--- src/rtl/traffic_lamp_monitor.sv ---
//------------------------------------------------------------------------------
// traffic_lamp_monitor: registered lamp driver that latches a fault on unsafe
// controller aspects and flashes red on both approaches until cleared. Rev 1.0
//------------------------------------------------------------------------------
`default_nettype none

module traffic_lamp_monitor #(
  parameter int MIN_YELLOW = 4,
  parameter int GLITCH_CYC = 2,
  parameter int FLASH_HALF = 8
) (
  input  logic       clk,
  input  logic       rst,
  input  logic       main_signal_red,
  input  logic       main_signal_green,
  input  logic       main_signal_yellow,
  input  logic       side_signal_red,
  input  logic       side_signal_green,
  input  logic       side_signal_yellow,
  input  logic       fault_clr,
  output logic [2:0] lamp_main,
  output logic [2:0] lamp_side,
  output logic       fault,
  output logic [2:0] fault_code
);

  localparam int GW = $clog2(GLITCH_CYC + 1);
  localparam int YW = $clog2(MIN_YELLOW + 1);
  localparam int FW = $clog2(FLASH_HALF + 1);

  localparam logic [2:0]    C_RED        = 3'b100;
  localparam logic [2:0]    C_YEL        = 3'b010;
  localparam logic [2:0]    C_GRN        = 3'b001;
  localparam logic [GW-1:0] C_GLITCH_MAX = GW'(GLITCH_CYC);
  localparam logic [YW-1:0] C_YEL_MAX    = YW'(MIN_YELLOW);
  localparam logic [FW-1:0] C_FLASH_LAST = FW'(FLASH_HALF - 1);

  typedef enum logic [0:0] {
    MONITOR = 1'b0,
    FLASH   = 1'b1
  } state_t;

  state_t                 state_q, state_d;
  logic [1:0][2:0]        lamp_q, lamp_d;
  logic [1:0][2:0]        prev_q, prev_d;
  logic [1:0][GW-1:0]     glitch_q, glitch_d;
  logic [1:0][YW-1:0]     yel_q, yel_d;
  logic [FW-1:0]          flash_q, flash_d;
  logic                   flash_off_q, flash_off_d;
  logic [2:0]             code_q, code_d;

  // Index 0 is the main approach, index 1 the side approach.
  logic [1:0][2:0] asp;
  logic [1:0]      valid, go, enc_viol, seq_viol, short_viol;
  logic [2:0]      viol_code;

  assign asp[0] = {main_signal_red, main_signal_yellow, main_signal_green};
  assign asp[1] = {side_signal_red, side_signal_yellow, side_signal_green};

  for (genvar a = 0; a < 2; a++) begin : g_appr
    assign valid[a]      = $onehot(asp[a]);
    assign go[a]         = valid[a] && !asp[a][2];
    assign enc_viol[a]   = !valid[a] && (glitch_q[a] == C_GLITCH_MAX);
    assign seq_viol[a]   = valid[a] && (asp[a] != prev_q[a]) &&
                           !((prev_q[a] == C_RED && asp[a] == C_GRN) ||
                             (prev_q[a] == C_GRN && asp[a] == C_YEL) ||
                             (prev_q[a] == C_YEL && asp[a] == C_RED));
    assign short_viol[a] = valid[a] && (prev_q[a] == C_YEL) &&
                           (asp[a] == C_RED) && (yel_q[a] < C_YEL_MAX);
  end

  // Lowest code wins when several checks fire in the same cycle.
  always_comb begin
    viol_code = 3'd0;
    if (go[0] && go[1])    viol_code = 3'd1;
    else if (|enc_viol)    viol_code = 3'd2;
    else if (|seq_viol)    viol_code = 3'd3;
    else if (|short_viol)  viol_code = 3'd4;
  end

  always_comb begin
    state_d     = state_q;
    lamp_d      = lamp_q;
    prev_d      = prev_q;
    glitch_d    = glitch_q;
    yel_d       = yel_q;
    flash_d     = flash_q;
    flash_off_d = flash_off_q;
    code_d      = code_q;
    case (state_q)
      MONITOR: begin
        if (viol_code != 3'd0) begin
          state_d     = FLASH;
          code_d      = viol_code;
          lamp_d      = {C_RED, C_RED};
          flash_d     = '0;
          flash_off_d = 1'b0;
        end else begin
          for (int a = 0; a < 2; a++) begin
            if (valid[a]) begin
              lamp_d[a]   = asp[a];
              prev_d[a]   = asp[a];
              glitch_d[a] = '0;
              if (asp[a] == C_YEL)
                yel_d[a] = (yel_q[a] == C_YEL_MAX) ? yel_q[a] : yel_q[a] + 1'b1;
              else
                yel_d[a] = '0;
            end else if (glitch_q[a] != C_GLITCH_MAX) begin
              glitch_d[a] = glitch_q[a] + 1'b1;
            end
          end
        end
      end
      FLASH: begin
        if (fault_clr && asp[0] == C_RED && asp[1] == C_RED) begin
          state_d     = MONITOR;
          code_d      = 3'd0;
          lamp_d      = {C_RED, C_RED};
          prev_d      = {C_RED, C_RED};
          glitch_d    = '0;
          yel_d       = '0;
          flash_d     = '0;
          flash_off_d = 1'b0;
        end else if (flash_q == C_FLASH_LAST) begin
          flash_d     = '0;
          flash_off_d = !flash_off_q;
          lamp_d      = flash_off_q ? {C_RED, C_RED} : 6'b000_000;
        end else begin
          flash_d = flash_q + 1'b1;
        end
      end
      default: state_d = MONITOR;
    endcase
  end

  always_ff @(posedge clk or negedge rst) begin
    if (!rst) begin
      state_q     <= MONITOR;
      lamp_q      <= {C_RED, C_RED};
      prev_q      <= {C_RED, C_RED};
      glitch_q    <= '0;
      yel_q       <= '0;
      flash_q     <= '0;
      flash_off_q <= 1'b0;
      code_q      <= 3'd0;
    end else begin
      state_q     <= state_d;
      lamp_q      <= lamp_d;
      prev_q      <= prev_d;
      glitch_q    <= glitch_d;
      yel_q       <= yel_d;
      flash_q     <= flash_d;
      flash_off_q <= flash_off_d;
      code_q      <= code_d;
    end
  end

  assign lamp_main  = lamp_q[0];
  assign lamp_side  = lamp_q[1];
  assign fault      = (state_q == FLASH);
  assign fault_code = code_q;

endmodule

`default_nettype wire
--- config.mk ---
export PLATFORM = asap7
export DESIGN_NAME = traffic_lamp_monitor
export DESIGN_NICKNAME = d
export VERILOG_FILES = /design/src/rtl/traffic_lamp_monitor.sv
export SDC_FILE = /design/constraint.sdc
export NUM_CORES = 1
export LEC_CHECK = 0
export BUFFER_PORTS_ARGS = -buffer_cell BUFx4_ASAP7_75t_R
export CAP_MARGIN = 20
export CORE_MARGIN = 3
export CORE_UTILIZATION = 60
export CORNER = BC
export DETAILED_ROUTE_END_ITERATION = 7
export GPL_TIMING_DRIVEN = 0
export PLACE_DENSITY = 0.93
export SETUP_SLACK_MARGIN = 50.0
export SYNTH_ARGS = -nofsm -noshare
export SYNTH_HDL_FRONTEND = slang
export SYNTH_SLANG_ARGS = --single-unit
--- constraint.sdc ---
# times in ps, capacitances in fF
create_clock -name clk -period 294 [get_ports clk]
set_clock_uncertainty 10 [all_clocks]
set_input_delay 14.7 -clock clk [delete_from_list [all_inputs] [get_ports clk]]
set_output_delay 14.7 -clock clk [all_outputs]
set_load 5 [all_outputs]
==> reports/results.txt, run 1 <==
Post-layout net count: 285
M3 Wirelength: 306 microns
Area Overhead vs Synth: 19.6%
Final period utilization: 83.3%
Final Cell Area: 35.0 sq um
Vias in the first global route: 1979
DR WL M4: 79 microns
Relative slew margins: 68.7%
CTS max path bufs: 2
Largest net degree at the start of global routing: 32
Post-synthesis adder-cell area fraction: 0%
Minimum clock period: 245 ps
# DRC: 0
Seq/Total Area, Yosys: 40.2%
Worst-Margin Slew: 100 ps
Initial core utilization: 65.3%
Largest family of logic cells by synthesized area: compound AO/OA/AOI/OAI gates
Remaining Overflow, GRT: 0
RSZ-0062 raised after global routing: false
IO buf count: 15
Compound-Gate Fraction of Synth Area: 29.6%
DR pass1 iterations: 4
Netlist Area Pre-Place: 29.2 sq um
Diode count: 0
# IOs: 19
Worst Slack Setup Final: 49.0 ps
Total wire length: 601 microns
Maximum fanout along the worst path: 7
CP startpoint kind: register
DPL Wire Length: 452 microns
F_max: 4080 MHz
Vias per Instance: 7.10
Commonest non-fill, non-tap cells in the layout: INVx1, DFFASRHQNx1, TIEHIx1, AO21x1
Worst-path clk slew: 21 ps
Top_reg_cell synth: DFFASRHQNx1
Worst Path Arrival: 259 ps
Ys Warns: 1
Req. time, crit path: 308 ps
Detail Route Antenna Nets: 0
Setup TNS Final: 0 ps
Asr flop ratio synth: 100%
Global-route wire length before repair: 941 microns
Pwr per Cell Area: 21000 nW/um^2
# H-tree levels: 2
Max capacitance violation total: 0
Pleak: 18.3 nW
Chip Height: 13.0 microns
Core Box Area: 44.8 sq um
M2 wire length: 198 microns
Simple-Gate Fraction of Synth Area: 20.7%
Hold Violations, Final: 0
Clock root buffer: BUFx2
DR iter-0 viols: 100
WL per Instance: 1.85 microns
Count of final max-slew check failures: 0
Gpl congestion: 0.522
Hold Crit Class: in -> reg
Die Area: 169 sq um
Crit path kind: reg -> reg
Post-synthesis cell count: 215
Post-synthesis xor/xnor area fraction: 1.20%
Gr usage total: 4.29%
Final setup violation count: 0
Total CTS buffers: 5
Crit end category: register
Fillers: 230
Routed vias: 2302
Yosys reg bits: 31
Post-synth cell types: 37
Run status: complete, no violations
Fin util: 78.1%
Die width: 13.0 microns
R2R Setup Slk: 49 ps
Worst-skew pair later-pin latency: 37 ps
FP Rows: 24
Mean Syn Cell Area: 0.136 sq um
Share of cells above drive strength 1: 33.3%
Sinks on Clock Net: 31
Peak supply drop: 5000 uV
Commonest non-fill, non-tap cell in the layout: INVx1
CTS tree: done
Setup WS pre-CTS: 51.2 ps
Placed Area: 33.5 sq um
-- metrics by stage --
stage | hold slack (ps) | total power [W] | std cells
5_1_grt | 0.895 | 0.000757 | 324
2_1_floorplan | -21.1 | 0.000538 | 245
6_report | 2.28 | 0.000733 | 324
4_1_cts | 1.40 | 0.000720 | 320
3_5_place_dp | 16.4 | 0.000607 | 308
3_3_place_gp | 16.1 | 0.000601 | 308
-- final timing paths --
| kind | startpoint | end | cells past startpoint |
|---|---|---|---|
| worst max-delay path | prev_q[0] | yel_q[5] | 9 |
| worst min-delay path | main_signal_yellow | yel_q[2] | 3 |
| worst max register to register | prev_q[0] | yel_q[5] | 9 |
| worst min register to register | lamp_main[2] | lamp_main[2] | 1 |
| max in group asynchronous | rst | lamp_side[2] | 3 |
| min in group asynchronous | rst | prev_q[0] | 3 |
-- cell families (layout without fill, tap and decap cells) --
logic type | count (synthesis) | in the layout
flops | 31 | 31
simple gates | 64 | 64
compound gates | 75 | 75
xor+xnor | 2 | 2
buf+inv | 42 | 73
other cells | 1 | 31
-- routing by layer --
metal	up-vias	track usage [%]	share of wire [%]
M2	1266	9.11	33
M5	0	1.14	2.8
M4	15	1.78	13
M6	0	0	0
M3	168	8.72	51
M1	853	-	-
M7	-	0	0
-- state kept, by name (all words and copies together), names as in the netlist, 3 cells and up --
register and flops:
fault_code 3, flash_q 4, glitch_q 4, lamp_main 3
lamp_side 3, prev_q 6, yel_q 6
-- power breakdown --
part / internal [W] / switching, W
clock: 0.0000609 / 0.0000527
sequential: 0.000196 / 0.0000441
combinational: 0.000179 / 0.000200
total: 0.000436 / 0.000297
-- cell type report --
cell class / instances / area, sq um / share of cell area [%]
Tie cell: 31 / 1.36 / 3.88
Timing Repair Buffer: 24 / 2.25 / 6.42
Tap cell: 48 / 1.40 / 4.00
Buffer: 8 / 0.889 / 2.54
Sequential cell: 31 / 11.8 / 33.6
Inverter: 34 / 1.50 / 4.29
Multi-Input combinational cell: 141 / 15.1 / 43.1
Clock buffer: 7 / 0.773 / 2.21
-- what timing repair did --
| item | CTS | global route |
|---|---|---|
| setup endpoints to repair | 0 | 6 |
| hold buffers | 5 | 0 |
| resized for setup | 0 | 0 |
| endpoints found under the hold margin | 34 | 0 |
| setup buffers | 0 | 4 |
-- worst max-delay path, stage by stage, from the launching register on --
cell and delay, ps:
DFFASRHQNx1 50, BUFx3 18, NAND2x1 7, OA21x2 17, OA211x2 21, AOI221x1 27
BUFx3 22, NAND2x1 20, OA211x2 26, AO21x1 11
-- cell usage after synthesis, drive strengths merged, types with 3 or more instances --
| library cell | number | area share, % |
|---|---|---|
| OR3 | 7 | 2.1 |
| OA211 | 4 | 1.6 |
| AO21 | 25 | 7.6 |
| OR2 | 4 | 1.2 |
| AO32 | 5 | 2.0 |
| AO221 | 8 | 4.2 |
| AND4 | 5 | 1.9 |
| AND5 | 6 | 2.4 |
| DFFASRHQN | 31 | 40 |
| INV | 34 | 5.1 |
| AND3 | 3 | 0.90 |
| AO22 | 5 | 2.2 |
| NAND2 | 14 | 4.2 |
| AND2 | 16 | 5.0 |
| OAI21 | 3 | 1.2 |
| NOR2 | 6 | 1.8 |
| AOI21 | 7 | 2.8 |
| BUF | 8 | 3.0 |
| OA21 | 12 | 4.2 |
No activity file was read; power rests on OpenSTA's default activity.
==> run 2: changes to the inputs <==
clock period = 240 ps   (was 294 ps; I/O delays follow)
==> run 2 against run 1 <==
Effect of this change:
- total power rose by 24%
- first-iteration DRC count decreased by 12%
- register-to-register slack worse by 47 ps
- hold slack gained 4.7 ps
==> reports/results.txt, run 2 (synthesis gave the netlist of run 1 again) <==
DR WL M4: 88 microns (was 79 microns)
WL per Instance: 1.85 microns (about the same)
Maximum fanout along the worst path: 5 (was 7)
DPL Wire Length: 457 microns (was 452 microns)
Die Area: 169 sq um (unchanged)
Sw Pwr: 0.000369 W (was 0.000297 W)
Hold Crit Class: in -> reg (unchanged)
Crit end category: register (unchanged)
Worst Path Buf+Inv: 2 (unchanged)
Fillers: 217 (was 230)
Switching Fraction: 40.5% (about the same)
Sinks on Clock Net: 31 (unchanged)
Worst r2r src: prev_q[1] (was prev_q[0])
CP startpoint kind: register (unchanged)
Clk network pwr share: 14.9% (was 15.5%)
Gpl congestion: 0.514 (was 0.522)
Initial core utilization: 65.3% (unchanged)
CP cell instances: INVx1 > OR4x1 > OA211x2 > AOI221x1 > AND3x2 > BUFx6f > AND3x1 > AO21x2 (was BUFx3 > NAND2x1 > OA21x2 > OA211x2 > AOI221x1 > BUFx3 > NAND2x1 > OA211x2 > AO21x1)
# H-tree levels: 2 (unchanged)
Area Overhead vs Synth: 22.0% (was 19.6%)
Post-Layout Cell Count: 331 (was 324)
Comb pwr share: 53.1% (was 51.7%)
Detail Route Antenna Nets: 0 (unchanged)
# DRC: 0 (unchanged)
FP Rows: 24 (unchanged)
Core Box Area: 44.8 sq um (unchanged)
Die width: 13.0 microns (unchanged)
Peak supply drop: 5520 uV (was 5000 uV)
Hold Slack: 6.93 ps (was 2.28 ps)
Final setup violation count: 0 (unchanged)
CTS tree: done (unchanged)
IO buf count: 15 (unchanged)
Run status: complete, no violations (unchanged)
F_max: 4200 MHz (was 4080 MHz)
Internal power: 0.000542 W (was 0.000436 W)
Total CTS buffers: 5 (unchanged)
Largest net degree at the start of global routing: 32 (unchanged)
Power share of the sequential group: 32.0% (was 32.8%)
Total wire length: 613 microns (was 601 microns)
CP top delay family: simple AND/OR/NAND/NOR gates (was compound AO/OA/AOI/OAI gates)
Gr usage total: 4.37% (was 4.29%)
Relative slew margins: 68.1% (was 68.7%)
Pwr per Cell Area: 25500 nW/um^2 (was 21000 nW/um^2)
Dpl cells: 308 (unchanged)
HP Start: side_signal_green (was main_signal_yellow)
Chip Height: 13.0 microns (unchanged)
Post-layout net count: 291 (was 285)
Slowest cell on crit path: DFFASRHQNx1 (unchanged)
Remaining Overflow, GRT: 0 (unchanged)
DR pass1 iterations: 5 (was 4)
Vias in the first global route: 2060 (was 1979)
Clock root buffer: BUFx2 (unchanged)
Biggest regs: prev_q: 6 flops, yel_q: 6 flops (unchanged)
Hold Violations, Final: 0 (unchanged)
Minimum clock period: 238 ps (was 245 ps)
Global-route wire length before repair: 972 microns (was 941 microns)
M3 Wirelength: 314 microns (was 306 microns)
Diode count: 0 (unchanged)
RSZ-0062 raised after global routing: true (was false)
# IOs: 19 (unchanged)
Final period utilization: 99.1% (was 83.3%)
Share of cells above drive strength 1: 36.7% (was 33.3%)
Worst Setup SP: prev_q[1] (was prev_q[0])
Vias per Instance: 7.03 (was 7.10)
Fin util: 79.7% (was 78.1%)
Max capacitance violation total: 0 (unchanged)
M2 wire length: 204 microns (was 198 microns)
Routed vias: 2328 (was 2302)
DR iter-0 viols: 88 (was 100)
Worst Path Arrival: 252 ps (was 259 ps)
Crit path kind: reg -> reg (unchanged)
Final Cell Area: 35.7 sq um (was 35.0 sq um)
Commonest non-fill, non-tap cell in the layout: INVx1 (unchanged)
CTS max path bufs: 2 (unchanged)
Commonest non-fill, non-tap cells in the layout: INVx1, DFFASRHQNx1, TIEHIx1, AO21x1 (unchanged)
Worst-Margin Slew: 102 ps (was 100 ps)
Worst-skew pair later-pin latency: 37 ps (about the same)
Worst path max stage delay: 46 ps (was 50 ps)
Pleak: 19.2 nW (was 18.3 nW)
Worst-path clk slew: 23 ps (was 21 ps)
Count of final max-slew check failures: 0 (unchanged)
Placed Area: 33.5 sq um (unchanged)
Req. time, crit path: 254 ps (was 308 ps)
-- run 2: cell count changes in the layout (fill, tap and decap cells not counted), sizes merged --
cell and delta:
BUF +7
-- run 2: path summary, 6_finish.rpt --
path | to | slack [ps] | cells after the start
setup / recovery | glitch_q[2] | 2 | 8
hold / removal | lamp_side[0] | 7 | 4
setup reg to reg | glitch_q[2] | 2 | 8
hold reg to reg | lamp_main[2] | 30 | 1
max in group asynchronous | prev_q[5] | 164 | 3
min in group asynchronous | flash_q[1] | 7 | 3
-- run 2: cell type report --
type                    instances  area, sq um  area share [%]
multi-input cells             141         15.2            42.5
flip-flops and latches         31         11.8            32.9
repair buffers                 30         2.81            7.89
inverters                      34         1.50            4.21
well taps                      48         1.40            3.92
tie cells                      31         1.36            3.80
plain buffers                   8        0.889            2.49
clock buffers                   8        0.787            2.21
-- run 2: per-stage QoR --
step / setup TNS [ps] / setup slack (ps) / power (W)
after global routing: -0.494 / -0.494 / 0.000940
after floorplan: 0 / 14.9 / 0.000659
after detailed placement: 0 / 0.310 / 0.000743
after CTS: 0 / 3.50 / 0.000902
final: 0 / 2.08 / 0.000911
after global placement: 0 / 1.75 / 0.000734
-- run 2: per-layer routing --
metal  part of all wire, %  vias to the layer above  global-route usage, %
M5                    0.98                        0                  0.581
M7                       0                        -                      0
M1                       -                      866                      -
M4                      14                       14                   1.83
M2                      33                     1257                   9.66
M6                       0                        0                      0
M3                      51                      191                   8.96
-- run 2: power by group through the flow --
stage	Clock, W	Combinational (W)	Sequential (W)
after floorplan	0	0.000369	0.000291
after global placement	0	0.000438	0.000296
after detailed placement	0	0.000444	0.000298
after CTS	0.000136	0.000475	0.000291
after global routing	0.000141	0.000503	0.000296
final	0.000136	0.000484	0.000292
-- run 2: repair_timing --
| action | CTS | global route |
|---|---|---|
| endpoints found under the hold margin | 34 | 1 |
| pin swaps | 13 | 4 |
| resized for setup | 4 | 2 |
| endpoints found under the setup margin | 31 | 31 |
| gates cloned | 1 | 0 |
| hold buffers | 5 | 1 |
| setup buffers | 7 | 1 |
-- run 2: worst min-delay path, cell delays in order --
cell and delay, ps:
BUFx6f 11, BUFx2 13, BUFx2 13, AO32x1 17
==> run 3: changes to the inputs <==
MAX_ROUTING_LAYER = M5   (was default)
==> run 3 against run 2 <==
Effect of this change:
- design area unchanged
- clock power is essentially flat
- global-route usage is 1.3 points higher
- count of clock-buffer cells in the layout did not move
- first-iteration DRC count is 8.0% lower
- critical path type unchanged
==> reports/results.txt, run 3 (synthesis gave the netlist of run 1 again) <==
Run status: complete, no violations (unchanged)
Vias per Instance: 7.13 (was 7.03)
Final Power: 0.000911 W (about the same)
RSZ-0062 raised after global routing: true (unchanged)
Worst-path clk slew: 22 ps (was 23 ps)
Largest net degree at the start of global routing: 32 (unchanged)
CTS tree: done (unchanged)
Chip Height: 13.0 microns (unchanged)
Peak supply drop: 5560 uV (was 5520 uV)
Crit end category: register (unchanged)
Biggest regs: prev_q: 6 flops, yel_q: 6 flops (unchanged)
Crit path kind: reg -> reg (unchanged)
FP Rows: 24 (unchanged)
Initial core utilization: 65.3% (unchanged)
CTS max path bufs: 2 (unchanged)
Maximum fanout along the worst path: 5 (unchanged)
Detail Route Antenna Nets: 0 (unchanged)
DR iter-0 viols: 81 (was 88)
Hold Crit Class: in -> reg (unchanged)
Final setup violation count: 0 (unchanged)
Req. time, crit path: 254 ps (about the same)
Total CTS buffers: 5 (unchanged)
Diode count: 0 (unchanged)
Global-route wire length before repair: 974 microns (was 972 microns)
Minimum clock period: 238 ps (about the same)
Final Cell Area: 35.7 sq um (unchanged)
Post-layout net count: 291 (unchanged)
# IOs: 19 (unchanged)
DR WL M4: 85 microns (was 88 microns)
Commonest non-fill, non-tap cells in the layout: INVx1, DFFASRHQNx1, TIEHIx1, AO21x1 (unchanged)
F_max: 4200 MHz (about the same)
Gr usage total: 5.69% (was 4.37%)
Area Overhead vs Synth: 22.0% (unchanged)
Placed Area: 33.5 sq um (unchanged)
Gpl congestion: 0.560 (was 0.514)
# H-tree levels: 2 (unchanged)
Uppermost layer routed: M5 (unchanged)
Die Area: 169 sq um (unchanged)
IO buf count: 15 (unchanged)
Pleak: 19.2 nW (unchanged)
WL per Instance: 1.85 microns (unchanged)
# DRC: 0 (unchanged)
Remaining Overflow, GRT: 0 (unchanged)
Total wire length: 613 microns (unchanged)
Relative slew margins: 68.5% (was 68.1%)
Worst r2r src: prev_q[1] (unchanged)
Routed vias: 2359 (was 2328)
Vias in the first global route: 2054 (was 2060)
Worst Path Arrival: 252 ps (about the same)
CP startpoint kind: register (unchanged)
Worst-Margin Slew: 101 ps (was 102 ps)
DPL Wire Length: 457 microns (unchanged)
Commonest non-fill, non-tap cell in the layout: INVx1 (unchanged)
Core Box Area: 44.8 sq um (unchanged)
Clock root buffer: BUFx2 (unchanged)
Pwr per Cell Area: 25500 nW/um^2 (about the same)
M2 wire length: 208 microns (was 204 microns)
Setup TNS Final: 0 ps (unchanged)
DR pass1 iterations: 2 (was 5)
Share of cells above drive strength 1: 36.7% (unchanged)
Hold Slack: 7.23 ps (was 6.93 ps)
Max capacitance violation total: 0 (unchanged)
Die width: 13.0 microns (unchanged)
M3 Wirelength: 312 microns (was 314 microns)
Final period utilization: 99.2% (was 99.1%)
Hold Violations, Final: 0 (unchanged)
Sinks on Clock Net: 31 (unchanged)
Worst Setup SP: prev_q[1] (unchanged)
Worst-skew pair later-pin latency: 37 ps (about the same)
HP Start: side_signal_green (unchanged)
Count of final max-slew check failures: 0 (unchanged)
run 3: cell counts in the layout (fill, tap and decap cells not counted):
No cell type changed its count.
run 3: worst paths after layout:
path                           endpoint  slack [ps]  cells past startpoint
min in group asynchronous    flash_q[1]           7                      3
hold / removal             lamp_side[0]           7                      4
setup / recovery            glitch_q[2]           2                      8
setup reg to reg            glitch_q[2]           2                      8
hold reg to reg            lamp_main[2]          30                      1
max in group asynchronous     prev_q[5]         165                      3
run 3: timing repair:
item	CTS	global route
setup buffers	7	1
hold buffers	5	1
cloned	1	0
endpoints found under the setup margin	31	31
hold endpoints to repair	34	1
resized for setup	4	2
pin swaps	13	4
run 3: per-stage QoR:
stage          cells  setup WS, ps  util, %
2_1_floorplan    245          14.9        -
3_3_place_gp     308          1.69     74.8
3_5_place_dp     308         0.254     74.8
4_1_cts          329          3.46     79.2
5_1_grt          331        -0.494     79.7
6_report         331          1.91     79.7
run 3: critical path, stage by stage, from the launching register on:
cell and delay, ps:
DFFASRHQNx1 46, INVx1 12, OR4x1 26, OA211x2 29, AOI221x1 24, AND3x2 30, BUFx6f 17, AND3x1 18
AO21x2 12
run 3: per-layer routing:
layer / up-vias / track usage [%]
M4: 14 / 1.83
M6: 0 / -
M3: 197 / 8.98
M5: 0 / 0.581
M2: 1282 / 9.66
M1: 866 / -
M7: - / -
run 3: final cells by class:
class	count	area [sq um]
inverter	34	1.50
tie	31	1.36
clock buffer	8	0.787
fill	217	9.11
sequential	31	11.8
buffer	8	0.889
multi-input combinational	141	15.2
timing repair buffer	30	2.81
tap	48	1.40
run 3: where the power goes:
part | leakage, nW | internal [W] | switching (W) | total (W)
clock network | 0.565 | 0.0000706 | 0.0000653 | 0.000136
registers | 3.40 | 0.000240 | 0.0000513 | 0.000292
logic | 15.2 | 0.000231 | 0.000252 | 0.000484
total | 19.2 | 0.000542 | 0.000369 | 0.000911
